File: config.mk
export PLATFORM = ihp-sg13g2
export DESIGN_NAME = rf_wr_arbiter_flat
export DESIGN_NICKNAME = d
export VERILOG_FILES = /design/src/rtl/rf_pkg.sv /design/src/rtl/rf_wr_arbiter_if.sv /design/src/rtl/wr_fifo2.sv /design/src/rtl/rf_wr_arbiter.sv /design/src/flat_wrapper.sv
export SDC_FILE = /design/constraint.sdc
export NUM_CORES = 1
export LEC_CHECK = 0
export BUFFER_PORTS_ARGS = -buffer_cell sg13g2_buf_2
export CAP_MARGIN = 20
export CORE_AREA = 18 18 196 199
export CTS_BUF_LIST = sg13g2_buf_16
export CTS_CLUSTER_SIZE = 5
export DETAILED_ROUTE_END_ITERATION = 10
export DIE_AREA = 0 0 214 217
export HOLD_SLACK_MARGIN = 0.06
export PLACE_DENSITY = 0.53
export RECOVER_POWER = 25
export SYNTH_ARGS = -nofsm -noshare
export SYNTH_HDL_FRONTEND = slang
export SYNTH_SLANG_ARGS = --single-unit
File: constraint.sdc
create_clock -name clk -period 2.9 [get_ports clk]
set_clock_uncertainty 0.1 [all_clocks]
set_input_delay 0.58 -clock clk [delete_from_list [all_inputs] [get_ports clk]]
set_output_delay 0.58 -clock clk [all_outputs]
set_load 0.005 [all_outputs]
File: src/rtl/rf_pkg.sv
// Shared register-file write types and sizing for the writeback arbiter.
// The optional RF_WR_STATS_EN build also uses STATS_W for its conflict counter.
package rf_pkg;

    localparam int unsigned DATA_W     = 16;
    localparam int unsigned ADDR_W     = 3;
    localparam int unsigned NUM_REGS   = 1 << ADDR_W;
    localparam int unsigned FIFO_DEPTH = 2;
    localparam int unsigned CNT_W      = 2;
    localparam int unsigned STATS_W    = 16;

    typedef struct packed {
        logic [ADDR_W-1:0] sel;
        logic [DATA_W-1:0] data;
    } rf_wr_t;

    typedef enum logic {
        RR_REQ0 = 1'b0,
        RR_REQ1 = 1'b1
    } rr_t;

    // One-hot decode of a register select, used to build the pending mask.
    function automatic logic [NUM_REGS-1:0] sel_onehot(input logic [ADDR_W-1:0] sel);
        return NUM_REGS'(1) << sel;
    endfunction

endpackage

File: src/rtl/rf_wr_arbiter_if.sv
// Writeback request/response bundle between the two requesters, the arbiter and rf_bypass.
interface rf_wr_arbiter_if;
    import rf_pkg::*;

    logic                req0_valid;
    logic                req0_ready;
    logic [ADDR_W-1:0]   req0_sel;
    logic [DATA_W-1:0]   req0_data;
    logic                req1_valid;
    logic                req1_ready;
    logic [ADDR_W-1:0]   req1_sel;
    logic [DATA_W-1:0]   req1_data;
    logic                write;
    logic [ADDR_W-1:0]   writeregsel;
    logic [DATA_W-1:0]   writedata;
    logic                rf_err;
    logic                err;
    logic [NUM_REGS-1:0] pending;

    modport slave (
        input  req0_valid, req0_sel, req0_data,
        input  req1_valid, req1_sel, req1_data,
        input  rf_err,
        output req0_ready, req1_ready,
        output write, writeregsel, writedata,
        output err, pending
    );

    modport master (
        output req0_valid, req0_sel, req0_data,
        output req1_valid, req1_sel, req1_data,
        output rf_err,
        input  req0_ready, req1_ready,
        input  write, writeregsel, writedata,
        input  err, pending
    );

endinterface

File: src/rtl/wr_fifo2.sv
// Two-entry FIFO of register writes; slot0 is always the head.
module wr_fifo2
    import rf_pkg::*;
(
    input  logic             clk,
    input  logic             rst_n,
    input  logic             push,
    input  logic             pop,
    input  rf_wr_t           din,
    output rf_wr_t           slot0,
    output rf_wr_t           slot1,
    output logic [CNT_W-1:0] count,
    output logic             full,
    output logic             empty
);

    logic             push_ok;
    logic             pop_ok;
    logic [CNT_W-1:0] cnt_nxt;

    // A full FIFO refuses pushes even when the head is popped in the same cycle.
    always_comb begin
        push_ok = push & ~full;
        pop_ok  = pop & ~empty;
        cnt_nxt = count + CNT_W'(push_ok) - CNT_W'(pop_ok);
    end

    always_ff @(posedge clk or negedge rst_n) begin
        if (!rst_n) begin
            slot0 <= '0;
            slot1 <= '0;
            count <= '0;
            full  <= 1'b0;
            empty <= 1'b1;
        end else begin
            count <= cnt_nxt;
            full  <= (cnt_nxt == CNT_W'(FIFO_DEPTH));
            empty <= (cnt_nxt == '0);
            if (pop_ok) begin
                slot0 <= slot1;
            end
            // Push lands in the first free slot after the pop has shifted.
            if (push_ok) begin
                if ((count == '0) || ((count == CNT_W'(1)) && pop_ok)) begin
                    slot0 <= din;
                end else begin
                    slot1 <= din;
                end
            end
        end
    end

endmodule

File: src/rtl/rf_wr_arbiter.sv
// Round-robin arbiter sharing the rf_bypass write port between ALU and load writeback.
// Define RF_WR_STATS_EN to add the saturating conflict_cnt output.
module rf_wr_arbiter
    import rf_pkg::*;
(
    input  logic               clk,
    input  logic               rst,
    rf_wr_arbiter_if.slave     bus
`ifdef RF_WR_STATS_EN
    ,
    output logic [STATS_W-1:0] conflict_cnt
`endif
);

    rf_wr_t              f0_s0, f0_s1, f1_s0, f1_s1;
    logic [CNT_W-1:0]    f0_cnt, f1_cnt;
    logic                f0_full, f0_empty, f1_full, f1_empty;
    logic                gnt0, gnt1, both_c;
    rr_t                 rr, rr_nxt;
    logic                write_q;
    logic [ADDR_W-1:0]   sel_q;
    logic [DATA_W-1:0]   data_q;
    logic                err_q;
    logic [NUM_REGS-1:0] pend;

    wr_fifo2 u_fifo0 (
        .clk   (clk),
        .rst_n (rst),
        .push  (bus.req0_valid),
        .pop   (gnt0),
        .din   ({bus.req0_sel, bus.req0_data}),
        .slot0 (f0_s0),
        .slot1 (f0_s1),
        .count (f0_cnt),
        .full  (f0_full),
        .empty (f0_empty)
    );

    wr_fifo2 u_fifo1 (
        .clk   (clk),
        .rst_n (rst),
        .push  (bus.req1_valid),
        .pop   (gnt1),
        .din   ({bus.req1_sel, bus.req1_data}),
        .slot0 (f1_s0),
        .slot1 (f1_s1),
        .count (f1_cnt),
        .full  (f1_full),
        .empty (f1_empty)
    );

    // Grant on FIFO heads; the pointer always ends up on the requester not served.
    always_comb begin
        gnt0   = 1'b0;
        gnt1   = 1'b0;
        rr_nxt = rr;
        both_c = ~f0_empty & ~f1_empty;
        if (both_c) begin
            if (rr == RR_REQ0) begin
                gnt0 = 1'b1;
            end else begin
                gnt1 = 1'b1;
            end
            rr_nxt = (rr == RR_REQ0) ? RR_REQ1 : RR_REQ0;
        end else if (!f0_empty) begin
            gnt0   = 1'b1;
            rr_nxt = RR_REQ1;
        end else if (!f1_empty) begin
            gnt1   = 1'b1;
            rr_nxt = RR_REQ0;
        end
    end

    // Write stage: select/data hold their last value while idle.
    always_ff @(posedge clk or negedge rst) begin
        if (!rst) begin
            rr      <= RR_REQ0;
            write_q <= 1'b0;
            sel_q   <= '0;
            data_q  <= '0;
        end else begin
            rr      <= rr_nxt;
            write_q <= gnt0 | gnt1;
            if (gnt0) begin
                sel_q  <= f0_s0.sel;
                data_q <= f0_s0.data;
            end else if (gnt1) begin
                sel_q  <= f1_s0.sel;
                data_q <= f1_s0.data;
            end
        end
    end

    // Sticky error; an unknown write strobe is treated as a possible write.
    always_ff @(posedge clk or negedge rst) begin
        if (!rst) begin
            err_q <= 1'b0;
        end else if (bus.rf_err && (write_q !== 1'b0)) begin
            err_q <= 1'b1;
        end
    end

    always_comb begin
        pend = '0;
        if (f0_cnt != '0)        pend |= sel_onehot(f0_s0.sel);
        if (f0_cnt > CNT_W'(1))  pend |= sel_onehot(f0_s1.sel);
        if (f1_cnt != '0)        pend |= sel_onehot(f1_s0.sel);
        if (f1_cnt > CNT_W'(1))  pend |= sel_onehot(f1_s1.sel);
        if (write_q)             pend |= sel_onehot(sel_q);
    end

`ifdef RF_WR_STATS_EN
    always_ff @(posedge clk or negedge rst) begin
        if (!rst) begin
            conflict_cnt <= '0;
        end else if (both_c && (conflict_cnt != '1)) begin
            conflict_cnt <= conflict_cnt + STATS_W'(1);
        end
    end
`endif

    assign bus.req0_ready  = ~f0_full;
    assign bus.req1_ready  = ~f1_full;
    assign bus.write       = write_q;
    assign bus.writeregsel = sel_q;
    assign bus.writedata   = data_q;
    assign bus.err         = err_q;
    assign bus.pending     = pend;

endmodule

File: src/flat_wrapper.sv
// flat-port wrapper written by rule: the top's interface ports become plain ports
module rf_wr_arbiter_flat import rf_pkg::*;
  (clk, rst, bus_req0_valid, bus_req0_sel, bus_req0_data, bus_req1_valid, bus_req1_sel, bus_req1_data, bus_rf_err, bus_req0_ready, bus_req1_ready, bus_write, bus_writeregsel, bus_writedata, bus_err, bus_pending);
  rf_wr_arbiter_if bus_i ();
  input  logic clk;
  input  logic rst;
  input wire logic [$bits(bus_i.req0_valid)-1:0] bus_req0_valid;
  input wire logic [$bits(bus_i.req0_sel)-1:0] bus_req0_sel;
  input wire logic [$bits(bus_i.req0_data)-1:0] bus_req0_data;
  input wire logic [$bits(bus_i.req1_valid)-1:0] bus_req1_valid;
  input wire logic [$bits(bus_i.req1_sel)-1:0] bus_req1_sel;
  input wire logic [$bits(bus_i.req1_data)-1:0] bus_req1_data;
  input wire logic [$bits(bus_i.rf_err)-1:0] bus_rf_err;
  output wire logic [$bits(bus_i.req0_ready)-1:0] bus_req0_ready;
  output wire logic [$bits(bus_i.req1_ready)-1:0] bus_req1_ready;
  output wire logic [$bits(bus_i.write)-1:0] bus_write;
  output wire logic [$bits(bus_i.writeregsel)-1:0] bus_writeregsel;
  output wire logic [$bits(bus_i.writedata)-1:0] bus_writedata;
  output wire logic [$bits(bus_i.err)-1:0] bus_err;
  output wire logic [$bits(bus_i.pending)-1:0] bus_pending;
  assign bus_i.req0_valid = bus_req0_valid;
  assign bus_i.req0_sel = bus_req0_sel;
  assign bus_i.req0_data = bus_req0_data;
  assign bus_i.req1_valid = bus_req1_valid;
  assign bus_i.req1_sel = bus_req1_sel;
  assign bus_i.req1_data = bus_req1_data;
  assign bus_i.rf_err = bus_rf_err;
  assign bus_req0_ready = bus_i.req0_ready;
  assign bus_req1_ready = bus_i.req1_ready;
  assign bus_write = bus_i.write;
  assign bus_writeregsel = bus_i.writeregsel;
  assign bus_writedata = bus_i.writedata;
  assign bus_err = bus_i.err;
  assign bus_pending = bus_i.pending;
  rf_wr_arbiter u_core (.clk(clk), .rst(rst), .bus(bus_i));
endmodule
Yosys cells after proc, flatten, opt, wreduce, memory -nomap -nowiden
Cells that the tools add are included.
{ "totals": {"register_bits": 106, "in_bits": 43, "wordCells": 91} }
{ "op_classes": {"magnitude_cmp": 2, "shift": 5, "n_eq_ne": 6, "addsub": 4, "n_mux": 25, "reduce_logical": 14, "bitwise_logic": 16} }
{ "ops": {"columns": ["cell", "count"], "rows": [
  ["19-bit two-way mux", 6],
  ["8-bit two-way mux", 5],
  ["1-bit by 3-bit left shift with 8-bit output (first input constant)", 5],
  ["16-bit two-way mux", 2],
  ["8-bit OR", 4],
  ["1-bit two-way mux", 10],
  ["2-bit logical NOT", 4],
  ["3-bit two-way mux", 2],
  ["1-bit NOT", 6],
  ["2-bit nonzero test", 3],
  ["1-bit bitwise AND", 5],
  ["2-bit by 1-bit adder with 2-bit output", 2],
  ["2-bit by 1-bit equality test with 1-bit output (second input constant)", 2],
  ["2-bit equality test (second input constant)", 2],
  ["2-bit by 1-bit greater-than comparator with 1-bit output (second input constant)", 2],
  ["2-bit AND reduction", 2],
  ["2-bit by 1-bit subtractor with 2-bit output", 2],
  ["1-bit logical AND", 3],
  ["3-bit by 2-bit inequality test with 1-bit output (second input constant)", 1],
  ["1-bit logical OR", 2],
  ["1-bit !== test (second input constant)", 1],
  ["1-bit OR", 1]
]} }

Logic depth before layout (Yosys ltp)
Gate-level depths: netlist of run 1.
{ "depth": {"word_depth": 10, "depth_mapped": 9, "mapped_depth_nobuf": 4} }

Hierarchy
From an unflattened synthesis of run 1, not the netlist that was laid out.
{ "unflattened": {"hier_cells": 410, "hier_area_um2": 9138.0} }
{ "by_module_without_submodules": {"columns": ["module", "cells_per_inst", "seq_area_each_um2", "n_inst", "area_each_um2"], "rows": [
  ["wr_fifo2", 125, 2057.5, 2, 3403.8],
  ["rf_wr_arbiter", 160, 1077.8, 1, 2330.4]
]} }

Worst setup path before layout of run 1
No wires, ideal clock.
{ "synth_path": {"path_kind": "input to register", "startpoint": "input port bus_req0_valid", "endpoint": "register u_core.u_fifo0.slot0[16] (netlist name)", "cell_stages": 7, "setup_slack_ps": 1491, "arrival_time_ps": 1191, "n_path_buf": 3, "path_cell_list": "nand2b_1 buf_2 nor2_1 buf_2 buf_1 nand3_1 nand2_1"} }
{ "synth_between": {"elab_chain_len": 2} }
{ "synth_rtl": {"columns": ["item", "line_no", "rtl"], "rows": [
  ["start: declaration", "flat_wrapper.sv:7", "input wire logic [$bits(bus_i.req0_valid)-1:0] bus_req0_valid;"],
  ["1-bit bitwise AND", "wr_fifo2.sv:23", "push_ok = push & ~full;"],
  ["19-bit two-way mux", "wr_fifo2.sv:43", "if (push_ok) begin"],
  ["end signal: assignment", "wr_fifo2.sv:40", "slot0 <= slot1;"],
  ["end signal: assignment", "wr_fifo2.sv:45", "slot0 <= din;"],
  ["end: declaration", "wr_fifo2.sv:10", "output rf_wr_t slot0,"]
]} }
Every way passes these cells.
A chain may end at the register's enable or synchronous reset.

Worst setup path after layout of run 1
{ "layout_path": {"startpoint": "register u_core.u_fifo1.count[1]", "endpoint": "output port bus_pending[3]"} }
{ "layout_between": {"elab_chain_len": 6} }
{ "layout_rtl": {"columns": ["item", "line_no", "rtl"], "rows": [
  ["start: declaration", "wr_fifo2.sv:12", "output logic [CNT_W-1:0] count,"],
  ["start signal: assignment", "wr_fifo2.sv:36", "count <= cnt_nxt;"],
  ["2-bit nonzero test", "rf_wr_arbiter.sv:107", "if (f1_cnt != '0) pend |= sel_onehot(f1_s0.sel);"],
  ["8-bit two-way mux", "rf_wr_arbiter.sv:107", null],
  ["8-bit OR", "rf_wr_arbiter.sv:108", "if (f1_cnt > CNT_W'(1)) pend |= sel_onehot(f1_s1.sel);"],
  ["8-bit two-way mux *", "rf_wr_arbiter.sv:108", null],
  ["8-bit OR", "rf_wr_arbiter.sv:109", "if (write_q) pend |= sel_onehot(sel_q);"],
  ["8-bit two-way mux *", "rf_wr_arbiter.sv:109", null],
  ["end: declaration", "flat_wrapper.sv:20", "output wire logic [$bits(bus_i.pending)-1:0] bus_pending;"]
]} }
Mark *: on every way between the ends. The rest lies on a longest branch, timed or not.

==> flow_metrics.env, run 1 <==
export IMPL_outcome="finished, violations left"
export IMPL_failed_checks="fanout limit"
export IMPL_antenna_violating_nets_remaining=0
export IMPL_synthMuxAreaShare_pct=12.02
export IMPL_hold_worst_slack_ns=0.1812
export IMPL_seq_area_um2=5193
export IMPL_fin_ws_ns=0.9971
export IMPL_dieArea_um2=46440
export IMPL_total_of_warnings_raised_by_yosys=1
export IMPL_post_synth_xor_area_fraction_pct=0.6206
export IMPL_post_synthesis_cells=492
export IMPL_final_min_clock_period_ns=1.903
export IMPL_core_rows=47
export IMPL_critical_path_cell_chain="buf_1 -> inv_1 -> nor2_1 -> nand3_1 -> nand4_1 -> buf_2"
export IMPL_number_of_cells_upsized_or_downsized_after_cts=0
export IMPL_min_delay_path_class="register to register"
export IMPL_cts_setup_buffers=0
export IMPL_postSynthAreaPerCell_um2=19.02
export IMPL_number_of_pins_with_negative_max_slew_slack_in_the_final_report=0
export IMPL_critical_path_endpoint_type="primary output"
export IMPL_cts_root_buffer_cell="sg13g2_buf_16"
export IMPL_timing_critical_path_buf_inv=3
export IMPL_worst_path_dominant_cell_family="buffers and inverters"
export IMPL_finalWirelength_um=18390
export IMPL_post_route_clock_period_utilization_pct=65.62
export IMPL_grt_antenna_before_repair=0
export IMPL_h_tree_levels=4
export IMPL_cts_hold_buf=0
export IMPL_io_pins=74
export IMPL_post_synth_main_area_contributors="sg13g2_dfrbpq_1 56%, sg13g2_mux2_1 12%, sg13g2_a22oi_1 8.0%"
export IMPL_worst_skew_pair_late_latency_ns=0.22
export IMPL_setup_tns_ns=0
export IMPL_path_clk_slew_ns=0.03
export IMPL_start_util_pct=29.66
export IMPL_grt_setup_unrepaired="no"
export IMPL_portbufs=73
export IMPL_ys_seq_area_share_pct=55.50
export IMPL_nNetsFinal=634
export IMPL_remaining_drc_errors=0
export IMPL_combinational_family_with_the_most_area_after_synthesis="simple AND/OR/NAND/NOR gates"
export IMPL_drive_gt1_share_pct=15.46
export IMPL_worst_path_max_delay_cell="sg13g2_dfrbpq_1"
export IMPL_post_synth_top_count_cell="sg13g2_dfrbpq_1"
export IMPL_synth_flop_cell="sg13g2_dfrbpq_1"
export IMPL_worst_setup_path_start_kind="register"
export IMPL_multi_input_area_um2=3513
export IMPL_antenna_cells=0
export IMPL_core_area_um2=31550
export IMPL_ys_seq_elements=106
export IMPL_gr_total_overflow=0
export IMPL_die_height_um=217
export IMPL_setup_worst_path_class="register to primary output"
export IMPL_area_delta_synth_final_pct=14.13
export IMPL_crit_arrival_ns=1.22
export IMPL_cts_tree="built"
export IMPL_clock_fmax_mhz=525.5
export IMPL_required_ns=2.22
export IMPL_synth_simple_area_share_pct=13.81
export IMPL_die_x_um=214
export IMPL_grt_start_max_net_pins=17
export IMPL_grt_pass1_wl_um=28620
export IMPL_drt_pass1_iterations=4
export IMPL_clk_path_buf_depth=2
export IMPL_synth_commonest_cells="106 x sg13g2_dfrbpq_1, 69 x sg13g2_a22oi_1, 62 x sg13g2_mux2_1, 54 x sg13g2_nand3_1, 48 x sg13g2_nand2_1"
export IMPL_power_per_cell_area_nw_per_um2=620.1
export IMPL_number_of_clock_sinks_seen_by_cts=106
export IMPL_irDropWorstVdd_uv=7007
export IMPL_synth_top_cell_area_share_pct=55.50
export IMPL_synth_nets=535
export IMPL_post_layout_total_power_mw=6.623
export IMPL_max_cap_violations=0
export IMPL_setup_viol=0
export IMPL_tapCellCount=0
export IMPL_cellLeakagePower_nw=1366
export IMPL_cp_slowest_stage_delay_ns=0.23
export IMPL_post_synth_top_area_cell="sg13g2_dfrbpq_1"
export IMPL_fanout_violations=1
export IMPL_timing_max_slew_rel_slack_pct=79.88
export IMPL_viasPerCell=6.585
export IMPL_synth_compound_area_share_pct=11.06
export IMPL_dr_first_iter_drc_count=214
export IMPL_gpl_final_weighted_congestion=0.4716
export IMPL_final_hold_violation_count=0
export IMPL_gr_usage_all_layers_pct=5.425
export IMPL_yosys_cell_types_count=23
export IMPL_route_detailed_wl_per_inst_um=30.90
export IMPL_tritoncts_num_buffers=17
export IMPL_num_vias=3918
export IMPL_dp_final_hpwl_um=14730
export IMPL_syn_cell_area_um2=9359
export IMPL_worst_path_max_fanout=6
export IMPL_first_global_vias=4243
export IMPL_worst_margin_pin_slew_ns=0.5045
export IMPL_dp_worst_setup_slack_ns=0.9667
export IMPL_n_fill_cell=2034
-- registers in the layout, indices dropped and copies added (netlist names) --
name and flops:
u_core.bus.writedata 16, u_core.u_fifo0.full 1, u_core.bus.writeregsel 3, u_core.bus.write 1, u_core.rr 1, u_core.u_fifo1.slot1 19, u_core.u_fifo1.empty 1, u_core.bus.err 1
u_core.u_fifo1.full 1, u_core.u_fifo1.count 2, u_core.u_fifo0.count 2, u_core.u_fifo0.empty 1, u_core.u_fifo0.slot0 19, u_core.u_fifo0.slot1 19, u_core.u_fifo1.slot0 19
-- layout by cell type, fill, tap and decap left out --
| cell type | count |
|---|---|
| sg13g2_buf_2 | 73 |
| sg13g2_inv_1 | 33 |
| sg13g2_xnor2_1 | 4 |
| sg13g2_nand3_1 | 54 |
| sg13g2_nand2_1 | 48 |
| sg13g2_a21o_2 | 1 |
| sg13g2_nand4_1 | 11 |
| sg13g2_nor2b_1 | 13 |
| sg13g2_o21ai_1 | 24 |
| sg13g2_nor2b_2 | 1 |
| sg13g2_nand3b_1 | 2 |
| sg13g2_a21o_1 | 2 |
| sg13g2_buf_1 | 50 |
| sg13g2_and2_1 | 3 |
| sg13g2_a22oi_1 | 69 |
| sg13g2_nand2b_1 | 3 |
| sg13g2_mux2_1 | 62 |
| sg13g2_nor2_1 | 17 |
| sg13g2_a221oi_1 | 2 |
| sg13g2_dfrbpq_1 | 106 |
| sg13g2_buf_16 | 17 |
-- power by group --
part	internal, mW	switching [mW]
combinational	0.963	1.01
clock	0.852	0.416
sequential	3.01	0.373
-- stage by stage --
stage,util [%],cells,instance area [um^2]
2_1_floorplan,-,492,9359
3_3_place_gp,31.33,572,9885
3_5_place_dp,31.33,572,9885
4_1_cts,33.88,595,10690
5_1_grt,33.85,595,10680
6_report,33.85,595,10680
-- per-layer routing --
layer	vias to the layer above	wire, um	track usage (%)
Metal5	-	0	0
Metal4	0	423	0.2887
Metal3	70	8738	9.357
Metal2	1799	9223	12.33
Metal1	2049	-	-
-- worst reg2reg max path, stage by stage (launching register included) --
cell             delay, ns
sg13g2_dfrbpq_1       0.20
sg13g2_buf_1          0.17
sg13g2_and2_1         0.19
sg13g2_o21ai_1        0.27
sg13g2_a21o_2         0.23
sg13g2_buf_2          0.16
sg13g2_buf_1          0.23
sg13g2_mux2_1         0.21
-- logic make-up after synthesis --
family / Yosys count
buf+inv: 70
xor+xnor: 4
mux: 62
compound gates: 98
simple gates: 152
flops: 106
-- path summary, 6_finish.rpt --
kind | startpoint | endpoint | slack, ns | depth (start not counted)
min reg2reg | u_core.bus.err | u_core.bus.err | 0.18 | 1
min | u_core.bus.err | u_core.bus.err | 0.18 | 1
max | u_core.u_fifo1.count[1] | bus_pending[3] | 1.0 | 6
max reg2reg | u_core.u_fifo1.empty | u_core.u_fifo0.slot1[10] | 1.04 | 7
max in group asynchronous | rst | u_core.u_fifo1.slot0[8] | 1.32 | 4
min in group asynchronous | rst | u_core.u_fifo1.slot0[16] | 0.63 | 1
-- cell type report --
| cell class | count | share of cell area, % |
|---|---|---|
| timing repair buffer | 123 | 9.597 |
| sequential | 106 | 48.62 |
| clock inverter | 6 | 0.3058 |
| multi-input combinational | 316 | 32.89 |
| clock buffer | 17 | 7.219 |
| inverter | 27 | 1.376 |
Power figures use the tool's default switching activity.
==> inputs of run 2 (changes only) <==
clock period = 1.9 ns   (was 2.9 ns; I/O delays follow)
==> flow_metrics.env, run 2 (synthesis results as in run 1) <==
export IMPL_seq_area_um2=5193
export IMPL_wl_metal3_um=8636
export IMPL_final_min_clock_period_ns=1.600
export IMPL_fin_cells=610
export IMPL_start_util_pct=29.66
export IMPL_num_vias=3926
export IMPL_grt_start_max_net_pins=17
export IMPL_tritoncts_num_buffers=17
export IMPL_finish_instance_area_um2=10800
export IMPL_grt_setup_unrepaired="no"
export IMPL_path_clk_slew_ns=0.03
export IMPL_commonest_non_fill_non_tap_cell_in_the_layout="sg13g2_dfrbpq_1"
export IMPL_post_route_clock_period_utilization_pct=84.22
export IMPL_area_delta_synth_final_pct=15.36
export IMPL_grt_antenna_before_repair=0
export IMPL_final_hold_violation_count=0
export IMPL_cp_slowest_stage_delay_ns=0.26
export IMPL_setup_viol=0
export IMPL_gr_total_overflow=0
export IMPL_nNetsFinal=649
export IMPL_worst_path_max_fanout=7
export IMPL_drt_pass1_iterations=4
export IMPL_multi_input_area_um2=3513
export IMPL_fanout_violations=1
export IMPL_cts_root_buffer_cell="sg13g2_buf_16"
export IMPL_crit_arrival_ns=1.12
export IMPL_route_layer_metal2_wl_um=9641
export IMPL_cts_setup_buffers=0
export IMPL_gr_usage_all_layers_pct=5.369
export IMPL_timing_max_slew_rel_slack_pct=87.03
export IMPL_power_per_cell_area_nw_per_um2=941.6
export IMPL_metal4_wirelength_um=253
export IMPL_core_area_um2=31550
export IMPL_io_pins=74
export IMPL_viasPerCell=6.436
export IMPL_number_of_clock_sinks_seen_by_cts=106
export IMPL_worst_path_max_delay_cell="sg13g2_dfrbpq_1"
export IMPL_antenna_cells=0
export IMPL_cts_hold_buf=0
export IMPL_critical_path_cell_chain="inv_1 -> nor2_1 -> a22oi_1 -> nand3_1 -> buf_2"
export IMPL_worst_margin_pin_slew_ns=0.3251
export IMPL_cts_tree="built"
export IMPL_mostFrequentLayoutCells="106 x sg13g2_dfrbpq_1, 76 x sg13g2_buf_2, 69 x sg13g2_a22oi_1, 62 x sg13g2_mux2_1, 62 x sg13g2_buf_1"
export IMPL_die_x_um=214
export IMPL_place_inst=587
export IMPL_clk_path_buf_depth=2
export IMPL_antenna_violating_nets_remaining=0
export IMPL_dr_first_iter_drc_count=174
export IMPL_die_height_um=217
export IMPL_critical_path_endpoint_type="primary output"
export IMPL_min_delay_path_class="register to register"
export IMPL_first_global_vias=4194
export IMPL_outcome="finished, violations left"
export IMPL_required_ns=1.42
export IMPL_setup_tns_ns=0
export IMPL_dieArea_um2=46440
export IMPL_remaining_drc_errors=0
export IMPL_max_cap_violations=0
export IMPL_drive_gt1_share_pct=15.57
export IMPL_number_of_pins_with_negative_max_slew_slack_in_the_final_report=0
export IMPL_dp_final_hpwl_um=14890
export IMPL_finalWirelength_um=18530
export IMPL_placed_instance_area_um2=9996
export IMPL_number_of_cells_upsized_or_downsized_after_cts=0
export IMPL_clock_fmax_mhz=624.9
export IMPL_cellLeakagePower_nw=1361
export IMPL_gpl_final_weighted_congestion=0.4791
export IMPL_h_tree_levels=4
export IMPL_finish_utilization_pct=34.22
export IMPL_worst_setup_path_start_kind="register"
export IMPL_core_rows=47
export IMPL_worst_skew_pair_late_latency_ns=0.22
export IMPL_grt_pass1_wl_um=28390
export IMPL_failed_checks="fanout limit"
export IMPL_route_detailed_wl_per_inst_um=30.38
export IMPL_portbufs=73
export IMPL_n_fill_cell=2019
export IMPL_setup_worst_path_class="register to primary output"
export IMPL_tapCellCount=0
export IMPL_irDropWorstVdd_uv=20700
## run 2: cell types whose count changed in the layout (fill, tap and decap cells not counted), sizes merged
cell  delta
buf     +15
## run 2: final timing paths
path,slack [ns],endpoint,cells past startpoint,startpoint
max in group asynchronous,0.77,u_core.u_fifo1.slot1[12],3,rst
max,0.30,bus_pending[2],5,u_core.u_fifo0.count[1]
min,0.18,u_core.bus.err,1,u_core.bus.err
max reg2reg,0.32,u_core.u_fifo0.slot0[11],7,u_core.rr
min reg2reg,0.18,u_core.bus.err,1,u_core.bus.err
min in group asynchronous,0.55,u_core.u_fifo0.slot0[14],2,rst
## run 2: final cells by class
class,instances,share of cell area [%]
clock buffer,17,7.143
clock inverter,6,0.3025
inverter,27,1.361
multi-input combinational,316,32.54
sequential,106,48.10
timing repair buffer,138,10.55
## run 2: power breakdown
part	internal, mW	switching, mW	total, mW
clock	1.30	0.624	1.93
sequential	4.59	0.571	5.16
combinational	1.51	1.57	3.08
total	7.40	2.77	10.2
## run 2: routing by layer
layer,GRT usage [%],vias up,part of all wire (%)
Metal5,0,-,0.016
Metal3,9.185,58,47
Metal2,12.58,1786,52
Metal1,-,2080,-
Metal4,0,2,1.4
## run 2: critical path: cells and delay by family (launching register included)
kind                   cells  cell delay (ns)
AOI/OAI and AO/OA          1             0.14
buffers and inverters      2             0.23
DFF                        1             0.26
and+or+nand+nor            2             0.27
## run 2: metrics by stage
step	power (mW)	worst slack [ns]	hold WS (ns)
global placement	8.175	0.3559	0.1722
finish	10.17	0.2997	0.1835
floorplan	7.381	0.6516	0.1728
global route	10.73	0.1952	0.2020
CTS	10.23	0.3072	0.1884
detailed placement	8.263	0.3220	0.1804
